<file path="src/rtl/can_bit_timing.sv">
// can_bit_timing: per-channel CAN bit timing unit.
// Synchronises the RX pin, divides the clock into time quanta, walks each
// bit through SYNC_SEG / TSEG1 / TSEG2, applies hard sync and SJW-limited
// resynchronisation, samples the bus at the end of TSEG1 and requests the
// next TX bit from the protocol engine at the end of every bit.
module can_bit_timing #(
    parameter int BRP_W   = 8,
    parameter int TSEG1_W = 4,
    parameter int TSEG2_W = 3
) (
    input  logic               i_clk,
    input  logic               i_rstn,
    input  logic               i_enable,
    input  logic [BRP_W-1:0]   i_brp,
    input  logic [TSEG1_W-1:0] i_tseg1,
    input  logic [TSEG2_W-1:0] i_tseg2,
    input  logic [1:0]         i_sjw,
    input  logic               i_hard_sync_en,
    input  logic               i_can_rx,
    input  logic               i_tx_bit,
    output logic               o_can_tx,
    output logic               o_tx_req,
    output logic               o_sample_valid,
    output logic               o_sample_bit
);

    // Segment counter must hold TSEG1 plus the largest extension (4 quanta).
    localparam int SEG_W = ((TSEG1_W > TSEG2_W) ? TSEG1_W : TSEG2_W) + 2;
    localparam logic [SEG_W-1:0] SEG_ONE = SEG_W'(1'b1);
    localparam logic [BRP_W-1:0] BRP_ONE = BRP_W'(1'b1);

    typedef enum logic [1:0] {
        ST_IDLE  = 2'd0,
        ST_SYNC  = 2'd1,
        ST_TSEG1 = 2'd2,
        ST_TSEG2 = 2'd3
    } state_e;

    state_e             state_q;
    logic               sync1_q, sync2_q, prev_q;
    logic [BRP_W-1:0]   presc_q;
    logic [SEG_W-1:0]   seg_q;
    logic [2:0]         ext_q, shr_q;
    logic               resync_done_q;
    logic [BRP_W-1:0]   brp_q;
    logic [TSEG1_W-1:0] tseg1_q;
    logic [TSEG2_W-1:0] tseg2_q;
    logic [1:0]         sjw_q;

    logic               fall_s, tick_s;
    logic [2:0]         sjw1_s;
    logic               hard_s, early_s, resync_set_s;
    logic [2:0]         ext_d, shr_d;
    logic               tseg1_end_s, tseg2_end_s;

    assign fall_s = prev_q & ~sync2_q;
    assign tick_s = (presc_q == brp_q);
    assign sjw1_s = {1'b0, sjw_q} + 3'd1;

    // Classify a falling edge (hard sync / late / early resync) and find segment ends.
    always_comb begin
        hard_s       = 1'b0;
        early_s      = 1'b0;
        resync_set_s = 1'b0;
        ext_d        = ext_q;
        shr_d        = shr_q;
        if (fall_s && (state_q != ST_IDLE) && i_enable) begin
            if (i_hard_sync_en) begin
                hard_s = 1'b1;
            end else if (!resync_done_q && o_can_tx) begin
                case (state_q)
                    ST_TSEG1: begin
                        resync_set_s = 1'b1;
                        if (seg_q < SEG_W'(sjw1_s)) begin
                            ext_d = seg_q[2:0] + 3'd1;
                        end else begin
                            ext_d = sjw1_s;
                        end
                    end
                    ST_TSEG2: begin
                        // Remaining quanta (tseg2+1-q) within SJW: end the bit now.
                        if ((SEG_W'(tseg2_q) + SEG_ONE) <= (seg_q + SEG_W'(sjw1_s))) begin
                            early_s = 1'b1;
                        end else begin
                            shr_d        = sjw1_s;
                            resync_set_s = 1'b1;
                        end
                    end
                    default: begin
                        resync_set_s = 1'b0;
                    end
                endcase
            end else begin
                resync_set_s = 1'b0;
            end
        end else begin
            hard_s = 1'b0;
        end
        tseg1_end_s = tick_s && (state_q == ST_TSEG1) &&
                      (seg_q >= (SEG_W'(tseg1_q) + SEG_W'(ext_d)));
        tseg2_end_s = tick_s && (state_q == ST_TSEG2) &&
                      ((seg_q + SEG_W'(shr_d)) >= SEG_W'(tseg2_q));
    end

    // RX synchroniser, prescaler, segment state machine and registered outputs.
    always_ff @(posedge i_clk or negedge i_rstn) begin
        if (!i_rstn) begin
            sync1_q        <= 1'b1;
            sync2_q        <= 1'b1;
            prev_q         <= 1'b1;
            state_q        <= ST_IDLE;
            presc_q        <= '0;
            seg_q          <= '0;
            ext_q          <= 3'd0;
            shr_q          <= 3'd0;
            resync_done_q  <= 1'b0;
            brp_q          <= '0;
            tseg1_q        <= '0;
            tseg2_q        <= '0;
            sjw_q          <= 2'd0;
            o_can_tx       <= 1'b1;
            o_tx_req       <= 1'b0;
            o_sample_valid <= 1'b0;
            o_sample_bit   <= 1'b1;
        end else begin
            sync1_q        <= i_can_rx;
            sync2_q        <= sync1_q;
            prev_q         <= sync2_q;
            o_tx_req       <= 1'b0;
            o_sample_valid <= 1'b0;
            // The engine presents the new bit while o_tx_req is high.
            if (o_tx_req) begin
                o_can_tx <= i_tx_bit;
            end
            case (state_q)
                ST_IDLE: begin
                    o_can_tx      <= 1'b1;
                    presc_q       <= '0;
                    seg_q         <= '0;
                    ext_q         <= 3'd0;
                    shr_q         <= 3'd0;
                    resync_done_q <= 1'b0;
                    brp_q         <= i_brp;
                    tseg1_q       <= i_tseg1;
                    tseg2_q       <= i_tseg2;
                    sjw_q         <= i_sjw;
                    if (i_enable) begin
                        state_q  <= ST_SYNC;
                        o_tx_req <= 1'b1;
                    end
                end
                default: begin
                    if (!i_enable) begin
                        state_q       <= ST_IDLE;
                        o_can_tx      <= 1'b1;
                        presc_q       <= '0;
                        seg_q         <= '0;
                        ext_q         <= 3'd0;
                        shr_q         <= 3'd0;
                        resync_done_q <= 1'b0;
                    end else if (hard_s || early_s) begin
                        // Restart the bit; only an early resync ends a bit toward the engine.
                        state_q       <= ST_SYNC;
                        presc_q       <= '0;
                        seg_q         <= '0;
                        ext_q         <= 3'd0;
                        shr_q         <= 3'd0;
                        resync_done_q <= 1'b0;
                        o_tx_req      <= early_s;
                    end else begin
                        ext_q <= ext_d;
                        shr_q <= shr_d;
                        if (resync_set_s) begin
                            resync_done_q <= 1'b1;
                        end
                        if (tick_s) begin
                            presc_q <= '0;
                            case (state_q)
                                ST_SYNC: begin
                                    state_q <= ST_TSEG1;
                                    seg_q   <= '0;
                                end
                                ST_TSEG1: begin
                                    if (tseg1_end_s) begin
                                        state_q        <= ST_TSEG2;
                                        seg_q          <= '0;
                                        o_sample_valid <= 1'b1;
                                        o_sample_bit   <= sync2_q;
                                    end else begin
                                        seg_q <= seg_q + SEG_ONE;
                                    end
                                end
                                ST_TSEG2: begin
                                    if (tseg2_end_s) begin
                                        state_q       <= ST_SYNC;
                                        seg_q         <= '0;
                                        ext_q         <= 3'd0;
                                        shr_q         <= 3'd0;
                                        resync_done_q <= 1'b0;
                                        o_tx_req      <= 1'b1;
                                    end else begin
                                        seg_q <= seg_q + SEG_ONE;
                                    end
                                end
                                default: begin
                                    state_q <= ST_IDLE;
                                end
                            endcase
                        end else begin
                            presc_q <= presc_q + BRP_ONE;
                        end
                    end
                end
            endcase
        end
    end

endmodule
</file>
<file path="config.mk">
export PLATFORM = asap7
export DESIGN_NAME = can_bit_timing
export DESIGN_NICKNAME = d
export VERILOG_FILES = /design/src/rtl/can_bit_timing.sv
export SDC_FILE = /design/constraint.sdc
export NUM_CORES = 1
export LEC_CHECK = 0
export ABC_CLOCK_PERIOD_IN_PS = 840
export BUFFER_PORTS_ARGS = -buffer_cell BUFx2_ASAP7_75t_R
export CAP_MARGIN = 20
export CORE_MARGIN = 1
export CORE_UTILIZATION = 25
export CORNER = TC
export CTS_CLUSTER_SIZE = 8
export DETAILED_ROUTE_END_ITERATION = 16
export GPL_ROUTABILITY_DRIVEN = 0
export PLACE_DENSITY = 0.39
export SLEW_MARGIN = 10
export SYNTH_ARGS = -nofsm -noshare
export SYNTH_HDL_FRONTEND = slang
export SYNTH_SLANG_ARGS = --single-unit
</file>
<file path="constraint.sdc">
# times in ps, capacitances in fF
create_clock -name i_clk -period 840 [get_ports i_clk]
set_input_delay 84 -clock i_clk [delete_from_list [all_inputs] [get_ports i_clk]]
set_output_delay 84 -clock i_clk [all_outputs]
set_load 3 [all_outputs]
</file>
==> results of run 1 <==
[cell usage in the layout (no fill, tap or decap), types with 6 or more instances in the layout]
| cell type | netlist | routed |
|---|---|---|
| AND3x1 | 27 | 27 |
| AOI21x1 | 8 | 8 |
| OR2x2 | 8 | 8 |
| AND4x1 | 7 | 7 |
| OR3x1 | 16 | 16 |
| AND2x2 | 10 | 10 |
| DFFASRHQNx1 | 47 | 47 |
| OR4x1 | 7 | 7 |
| OAI21x1 | 7 | 7 |
| TIEHIx1 | 1 | 47 |
| BUFx2 | 11 | 26 |
| INVx1 | 36 | 36 |
| XNOR2x2 | 17 | 17 |
| NAND2x1 | 24 | 24 |
| NOR2x1 | 14 | 14 |
| AO21x1 | 30 | 30 |
| OA21x2 | 10 | 10 |
| OA211x2 | 6 | 6 |
[stage by stage]
| stage | hold slack, ps | cell area, um^2 | instances | utilization [%] |
|---|---|---|---|---|
| after floorplan | 46.6 | 48.1 | 373 | - |
| after global placement | 46.8 | 51.9 | 486 | 29.1 |
| after detailed placement | 47.3 | 51.9 | 486 | 29.1 |
| after CTS | 17.2 | 52.8 | 494 | 29.6 |
| after global routing | 14.6 | 52.8 | 494 | 29.6 |
| final | 19.4 | 52.8 | 494 | 29.6 |
[power groups by stage]
stage                     sequential [mW]  combinational, mW  clock (mW)
after floorplan                    0.0867              0.125           0
after global placement             0.0911              0.138           0
after detailed placement           0.0910              0.138           0
after CTS                          0.0892              0.139      0.0450
after global routing               0.0907              0.146      0.0468
final                              0.0889              0.137      0.0437
[layout make-up]
type	instances	share of cell area (%)
Multi-Input combinational cell	228	48.0
Clock inverter	2	0.442
Sequential cell	47	33.7
Tap cell	98	5.41
Tie cell	47	3.89
Clock buffer	6	1.35
Inverter	36	2.98
Timing Repair Buffer	30	4.25
[state kept, by name, indices dropped and copies added, names as in the netlist, 2 cells and up]
name     cells
seg_q        6
state_q      2
ext_q        3
sjw_q        2
tseg1_q      4
shr_q        3
brp_q        8
tseg2_q      3
presc_q      8
[per-layer routing]
| metal | global-route usage (%) | share of wire [%] | routed length (um) |
|---|---|---|---|
| M3 | 10.9 | 49 | 512 |
| M5 | 1.48 | 2.4 | 25 |
| M4 | 1.44 | 4.9 | 51 |
| M7 | 0 | 0 | 0 |
| M2 | 12.5 | 43 | 454 |
| M6 | 0 | 0 | 0 |
[logic make-up after synthesis]
| kind of cell | after synthesis | share of synthesized area [%] |
|---|---|---|
| other | 1 | 0.0950 |
| adders and majority gates | 4 | 1.61 |
| and+or+nand+nor | 116 | 23.0 |
| buffers and inverters | 51 | 6.17 |
| DFF | 47 | 38.7 |
| AOI/OAI and AO/OA | 85 | 22.4 |
| xor gates and xnor gates | 23 | 8.04 |
[worst min path at each step]
| stage | cells past startpoint | end | startpoint |
|---|---|---|---|
| floorplan | 1 | sync2_q | sync1_q |
| global placement | 1 | sync2_q | sync1_q |
| detailed placement | 1 | sync2_q | sync1_q |
| CTS | 1 | sync1_q | i_can_rx |
| global route | 1 | sync1_q | i_can_rx |
| finish | 1 | sync1_q | i_can_rx |
==> results.cfg, run 1 <==
[worst_setup_path]
worstSetupPathType = flip-flop to flip-flop
cp-end-kind = flip-flop
reg2reg_to = state_q[0]
arrival_ps = 764
cp_common_cell = INVx1
start_kind = flip-flop
critical_path.max_stage_delay_ps = 105
r2r_cells = 19
crit_chain = INVx1 > FAx1 > INVx1 > AO22x1 > AO32x1 > AO211x2 > NAND2x1 > OA211x2 > FAx1 > INVx1 > AO21x1 > NOR2x1 > OR3x1 > AO21x1 > AOI21x1 > OR3x1 > OA21x2 > AND4x1 > OR4x1
r2r_setup_slack_ps = 121
crit_path_end = state_q[0]
worstPathRequired_ps = 885
slowest_stage = DFFASRHQNx1
cp_num_buf_inv = 3
worstPathMaxFanout = 11
crit_cells = 19
critical_path.startpoint = seg_q[1]
reg2reg_from = seg_q[1]
crit_family = compound AO/OA/AOI/OAI gates

[synthesis]
synth.ff_latch_count = 47
synth_common_cells = DFFASRHQNx1 (47), INVx1 (36), AO21x1 (30)
synthFlopType = DFFASRHQNx1
yosysWarnings = 1
synth_cells = 327
synth.most_common_cell = DFFASRHQNx1
ys_async_sr_fraction_pct = 100
syn_area_um2 = 46.0
yosysTopAreaCell = DFFASRHQNx1
yosysSeqAreaShare_pct = 38.7
synthTopCellsByArea = DFFASRHQNx1 (39%), XNOR2x2 (5.9%), AO21x1 (5.7%)
synth_area_per_cell_um2 = 0.141
ys_types = 39
netlist.area_leader.share_pct = 38.7

[power_and_ir_drop]
swShare_pct = 43.0
leakage_nw = 35.8
power_mw = 0.270
p_comb_share_pct = 50.9
pwr-share-clk_pct = 16.2
intPower_mw = 0.154
ir_drop_uv = 1120
p_per_area_nw_per_um2 = 5110
seqPwrFrac_pct = 32.9
switching_power_mw = 0.116

[final_layout]
multi_input_area_um2 = 25.3
final-seq-area_um2 = 17.8
finalNetCount = 421
layout-drive-gt1-share_pct = 26.8
area_delta_synth_final_pct = 14.8
antenna_cells = 0
fill_cells = 845

[placement]
portBuffers = 26
place_hpwl_um = 737
place_ws_ps = 124

[detailed_routing]
dr.first_iter.drc_count = 93
drc = 0
firstDrtPassIters = 4
vias_per_cell = 6.47
routed_wirelength_um = 1040
wl_per_cell_um = 2.11
vias = 3194
ant_nets = 0

[timing]
slew_headroom_pct = 48.6
tightest_slew_ps = 165
setup_ws_ps = 121
clock.fmax_mhz = 1390
skew_ps = 5.32
post-route-min-period_ps = 719
setup_viol = 0
slew_violations = 0
fin_crit_sh_pct = 85.6
fin_setup_tns_ps = 0
finalHoldViolations = 0
grt_setup_unrepaired = false

[clock_tree]
clk_pin_slew_worst_paths_ps = 33
cts_resized = 0
clk_path_buf_depth = 2
cts.sinks = 47
cts-buffers-inserted = 5
cts_tree = done
cts_hold_buf = 0
cts_root_buf = BUFx4
ctsHtreeMaxLevel = 2
insertion_delay_ps = 63
postCtsSetupBuffers = 0

[job]
max_cap_viol_count = 0

[die]
placementRows = 49
start_util_pct = 25.8
fp.dieH_um = 15.6
die_w_um = 15.6
dieArea_um2 = 242
coreArea_um2 = 179
ios = 27

[min_path]
hold_path.class = input pin to flip-flop

[global_route]
grt_pass1_wl_um = 1620
track_usage_pct = 5.41
grt_max_degree = 48
grt_pass1_vias = 3016
grt_overflow_total = 0

[outcome]
status = complete, no violations
No activity file was read; power rests on OpenSTA's default activity.
==> run 2: changes to the inputs <==
--- a/config.mk
+++ b/config.mk
@@ -6,7 +6,7 @@
 export NUM_CORES = 1
 export LEC_CHECK = 0
 export ABC_CLOCK_PERIOD_IN_PS = 840
-export BUFFER_PORTS_ARGS = -buffer_cell BUFx2_ASAP7_75t_R
+export BUFFER_PORTS_ARGS = -buffer_cell BUFx3_ASAP7_75t_R
 export CAP_MARGIN = 20
 export CORE_MARGIN = 1
 export CORE_UTILIZATION = 25
@@ -15,7 +15,7 @@
 export DETAILED_ROUTE_END_ITERATION = 16
 export GPL_ROUTABILITY_DRIVEN = 0
 export PLACE_DENSITY = 0.39
-export SLEW_MARGIN = 10
+export SLEW_MARGIN = 20
 export SYNTH_ARGS = -nofsm -noshare
 export SYNTH_HDL_FRONTEND = slang
 export SYNTH_SLANG_ARGS = --single-unit
==> results.cfg, run 2 (synthesis gave the netlist of run 1 again) <==
[final_layout]
finalNonFillerCells = 493
reg.largest.list = brp_q (8), presc_q (8), seg_q (6)
layout_common_cells = DFFASRHQNx1 (47), TIEHIx1 (47), INVx1 (36)
layout-drive-gt1-share_pct = 26.6
finalNetCount = 420
area_delta_synth_final_pct = 15.0
antenna_cells = 0

[timing]
clock.fmax_mhz = 1400
slew_violations = 0
setup_viol = 0
tightest_slew_ps = 164
fin_setup_tns_ps = 0
grt_setup_unrepaired = false
fin_crit_sh_pct = 85.3
finalHoldViolations = 0
skew_ps = 4.46
slew_headroom_pct = 48.9
post-route-min-period_ps = 716

[clock_tree]
clk_pin_slew_worst_paths_ps = 30
cts-buffers-inserted = 5
clk_path_buf_depth = 2
ctsHtreeMaxLevel = 2
cts_tree = done
cts.sinks = 47
insertion_delay_ps = 61
cts_root_buf = BUFx4
cts_hold_buf = 0
postCtsSetupBuffers = 0
cts_resized = 0

[detailed_routing]
routed_wirelength_um = 1040
vias_per_cell = 6.53
wl_per_cell_um = 2.12
ant_nets = 0
firstDrtPassIters = 2
top_layer_used = M5
dr.first_iter.drc_count = 70
vias = 3219
wl_m4_um = 46
wl_m3_um = 518
drc = 0
drt-m2-wl_um = 452

[die]
die_w_um = 15.6
fp.dieH_um = 15.6
start_util_pct = 25.8
ios = 27
placementRows = 49
coreArea_um2 = 179
dieArea_um2 = 242

[worst_setup_path]
worstSetupPathType = flip-flop to flip-flop
arrival_ps = 761
critical_path.startpoint = seg_q[1]
crit_family = compound AO/OA/AOI/OAI gates
worstPathMaxFanout = 11
r2r_cells = 19
start_kind = flip-flop
cp_num_buf_inv = 3
cp-end-kind = flip-flop
worstPathRequired_ps = 885
reg2reg_to = state_q[0]
cp_common_cell = INVx1
crit_chain = INVx1 > FAx1 > INVx1 > AO22x1 > AO32x1 > AO211x2 > NAND2x1 > OA211x2 > FAx1 > INVx1 > AO21x1 > NOR2x1 > OR3x1 > AO21x1 > AOI21x1 > OR3x1 > OA21x2 > AND4x1 > OR4x1
slowest_stage = DFFASRHQNx1
reg2reg_from = seg_q[1]
r2r_setup_slack_ps = 124
critical_path.max_stage_delay_ps = 102

[placement]
portBuffers = 26
placedCellCount = 485
place_hpwl_um = 741

[global_route]
grt_overflow_total = 0
grt_pass1_vias = 3023
track_usage_pct = 5.35
grt_max_degree = 48
grt_pass1_wl_um = 1600

[job]
max_cap_viol_count = 0

[power_and_ir_drop]
ir_drop_uv = 982
p_per_area_nw_per_um2 = 5010
leakage_nw = 36.4

[min_path]
worstHoldEndpoint = sync1_q
hold-path-cell-count = 1
hold_path.class = input pin to flip-flop
min-delay-start = i_can_rx

[outcome]
status = complete, no violations
==> run 2: per-stage QoR <==
step	area, um^2	power [mW]	hold slack [ps]	setup slack (ps)	util, %
3_3_place_gp	52.2	0.230	46.8	137	29.2
6_report	53.0	0.265	18.8	124	29.7
5_1_grt	53.0	0.279	12.7	91.9	29.7
4_1_cts	53.0	0.269	15.7	122	29.7
2_1_floorplan	48.1	0.212	46.6	190	-
3_5_place_dp	52.2	0.230	47.4	125	29.2
==> run 2: worst max-delay path by stage <==
stage | depth (start not counted) | endpoint | slack, ps
after floorplan | 20 | seg_q[2] | 190
after global placement | 17 | seg_q[2] | 137
final | 19 | state_q[0] | 124
after detailed placement | 17 | seg_q[2] | 125
after global routing | 17 | seg_q[2] | 92
after CTS | 19 | state_q[0] | 122
==> run 2: layout make-up <==
cell class | instances | area [um^2]
tie | 47 | 2.06
fill | 855 | 126
clock inverter | 2 | 0.204
sequential | 47 | 17.8
multi-input combinational | 228 | 25.3
inverter | 36 | 1.57
clock buffer | 6 | 0.583
tap | 98 | 2.86
timing repair buffer | 29 | 2.54
==> run 2: power breakdown <==
group | internal, mW | switching [mW] | leakage [nW]
Combinational | 0.0651 | 0.0728 | 28.0
Clock | 0.0136 | 0.0246 | 0.921
Sequential | 0.0718 | 0.0172 | 7.46
Total | 0.150 | 0.115 | 36.4
==> run 2: layer usage <==
layer	global-route usage [%]	vias up
M1	-	1208
M2	12.3	1881
M3	10.8	110
M4	1.36	20
M5	1.51	0
M6	0	0
M7	0	-
==> run 3: changes to the inputs <==
--- a/config.mk
+++ b/config.mk
@@ -5,7 +5,8 @@
 export SDC_FILE = /design/constraint.sdc
 export NUM_CORES = 1
 export LEC_CHECK = 0
-export ABC_CLOCK_PERIOD_IN_PS = 840
+export ABC_AREA = 1
+export ABC_CLOCK_PERIOD_IN_PS = 763
 export BUFFER_PORTS_ARGS = -buffer_cell BUFx3_ASAP7_75t_R
 export CAP_MARGIN = 20
 export CORE_MARGIN = 1
==> constraint.sdc (replaced) <==
# times in ps, capacitances in fF
create_clock -name i_clk -period 763 [get_ports i_clk]
set_input_delay 76.3 -clock i_clk [delete_from_list [all_inputs] [get_ports i_clk]]
set_output_delay 76.3 -clock i_clk [all_outputs]
set_load 3 [all_outputs]
==> results.cfg, run 3 <==
[die]
ios = 27
dieArea_um2 = 262
fp.dieH_um = 16.2
coreArea_um2 = 199
die_w_um = 16.2
placementRows = 52
start_util_pct = 25.4

[power_and_ir_drop]
leakage_nw = 40.6
p_per_area_nw_per_um2 = 6620
ir_drop_uv = 1350

[timing]
fin_crit_sh_pct = 92.8
slew_violations = 0
skew_ps = 6.12
tightest_slew_ps = 215
clock.fmax_mhz = 1410
grt_setup_unrepaired = false
finalHoldViolations = 0
slew_headroom_pct = 32.8
setup_viol = 0
fin_setup_tns_ps = 0
hold_slack_ps = 9.57
post-route-min-period_ps = 708

[detailed_routing]
wl_per_cell_um = 1.91
vias_per_cell = 6.01
dr.first_iter.drc_count = 47
ant_nets = 0
routed_wirelength_um = 1100
vias = 3442
drc = 0
firstDrtPassIters = 3

[job]
max_cap_viol_count = 0

[outcome]
status = complete, no violations

[synthesis]
yosysSeqAreaShare_pct = 35.4
synth_cells = 392
netlist.area_leader.share_pct = 35.4
ys_async_sr_fraction_pct = 100
synth.ff_latch_count = 47
synth_common_cells = INVx1 (57), NOR2x1 (54), DFFASRHQNx1 (47)
yosysWarnings = 1
yosysTopAreaCell = DFFASRHQNx1
synthTopCellsByArea = DFFASRHQNx1 (35%), NOR2x1 (9.4%), AOI21x1 (7.9%)
ys_types = 32
synth_area_per_cell_um2 = 0.129
synthFlopType = DFFASRHQNx1
syn_area_um2 = 50.4
synth.most_common_cell = INVx1

[worst_setup_path]
worstPathMaxFanout = 6
arrival_ps = 755
cp-end-kind = flip-flop
worstPathRequired_ps = 810
start_kind = flip-flop
worstSetupPathType = flip-flop to flip-flop
reg2reg_from = sjw_q[0]
critical_path.startpoint = sjw_q[0]

[final_layout]
reg.largest.list = brp_q (8), presc_q (8), seg_q (6)
post-route-util_pct = 29.5
antenna_cells = 0
layout-drive-gt1-share_pct = 20.9
final_common_cell = INVx1
layout_common_cells = INVx1 (57), NOR2x1 (54), DFFASRHQNx1 (47), TIEHIx1 (47), NAND2x1 (37)
finalNetCount = 494
area_delta_synth_final_pct = 16.2

[clock_tree]
cts_tree = done
cts-buffers-inserted = 5
cts_hold_buf = 0
cts.sinks = 47
postCtsSetupBuffers = 0
clk_path_buf_depth = 2
cts_resized = 0
cts_root_buf = BUFx4
ctsHtreeMaxLevel = 2
clk_pin_slew_worst_paths_ps = 32
insertion_delay_ps = 63

[global_route]
grt_pass1_wl_um = 1740
grt_pass1_vias = 3250
grt_overflow_total = 0
track_usage_pct = 5.33
grt_max_degree = 48

[placement]
place_hpwl_um = 855
portBuffers = 26

[min_path]
hold_path.class = input pin to flip-flop
min-delay-start = i_can_rx
-- run 3: changes by cell type in the layout (fill, tap and decap cells not counted), sizes merged, moves of 6 or more --
| cell | delta |
|---|---|
| AND3 | -11 |
| AND4 | -6 |
| AOI21 | +26 |
| INV | +25 |
| NAND2 | +15 |
| NOR2 | +41 |
| OAI21 | +20 |
| OR2 | -7 |
| OR3 | -12 |
| XNOR2 | -15 |
| XOR2 | +15 |
-- run 3: cell families after synthesis --
family	Yosys count	synth area share, %
AOI/OAI and AO/OA	105	22.7
xor gates and xnor gates	23	7.35
adders and majority gates	6	2.00
buffers and inverters	73	7.38
DFF	47	35.4
other	1	0.0868
and+or+nand+nor	137	25.1
-- run 3: routing by layer --
layer / part of all wire [%] / GRT usage, % / routed length, um / up-vias
M1: - / - / - / 1347
M2: 43 / 12.4 / 469 / 1962
M3: 50 / 10.8 / 549 / 115
M4: 4.8 / 1.34 / 53 / 18
M5: 2.1 / 1.32 / 23 / 0
M6: 0 / 0 / 0 / 0
M7: 0 / 0 / 0 / -
-- run 3: layout make-up --
class	instances	area [um^2]
sequential	47	17.8
clock buffer	5	0.510
clock inverter	3	0.554
fill	955	140
tie	47	2.06
inverter	61	2.73
tap	104	3.03
timing repair buffer	35	3.06
multi-input combinational	271	28.8
-- run 3: final timing paths --
path / endpoint / slack (ps) / depth (start not counted)
worst max-delay path: resync_done_q / 55 / 21
worst min register to register: sync2_q / 45 / 1
worst min-delay path: sync1_q / 10 / 1
max in group asynchronous: o_can_tx / 652 / 1
worst max register to register: resync_done_q / 55 / 21
min in group asynchronous: tseg2_q[1] / 27 / 1
-- run 3: power by group --
group	leakage, nW	switching, mW	internal [mW]
clock	1.03	0.0295	0.0148
sequential	7.51	0.0173	0.0824
combinational	32.1	0.147	0.0963
-- run 3: through the flow --
step / setup slack [ps] / std cells / area [um^2] / power, mW
2_1_floorplan: 93.4 / 438 / 52.4 / 0.314
3_3_place_gp: 70.3 / 565 / 57.5 / 0.349
3_5_place_dp: 51.2 / 565 / 57.5 / 0.348
4_1_cts: 51.8 / 573 / 58.6 / 0.393
5_1_grt: 15.7 / 573 / 58.6 / 0.408
6_report: 55.1 / 573 / 58.6 / 0.388
-- run 3: worst max-delay path: stages (launching register included) --
cell and delay, ps:
DFFASRHQNx1 90, INVx1 39, NOR2x1 35, FAx1 67
AO21x1 33, OAI22x1 17, INVx1 15, OAI21x1 17
AOI21x1 20, NAND3x1 44, NAND2x1 15, OA21x2 25
FAx1 31, FAx1 76, AOI22x1 24, OA21x2 28
INVx1 10, OAI21x1 18, NOR2x1 18, NOR2x1 27
INVx1 26, NOR2x1 15
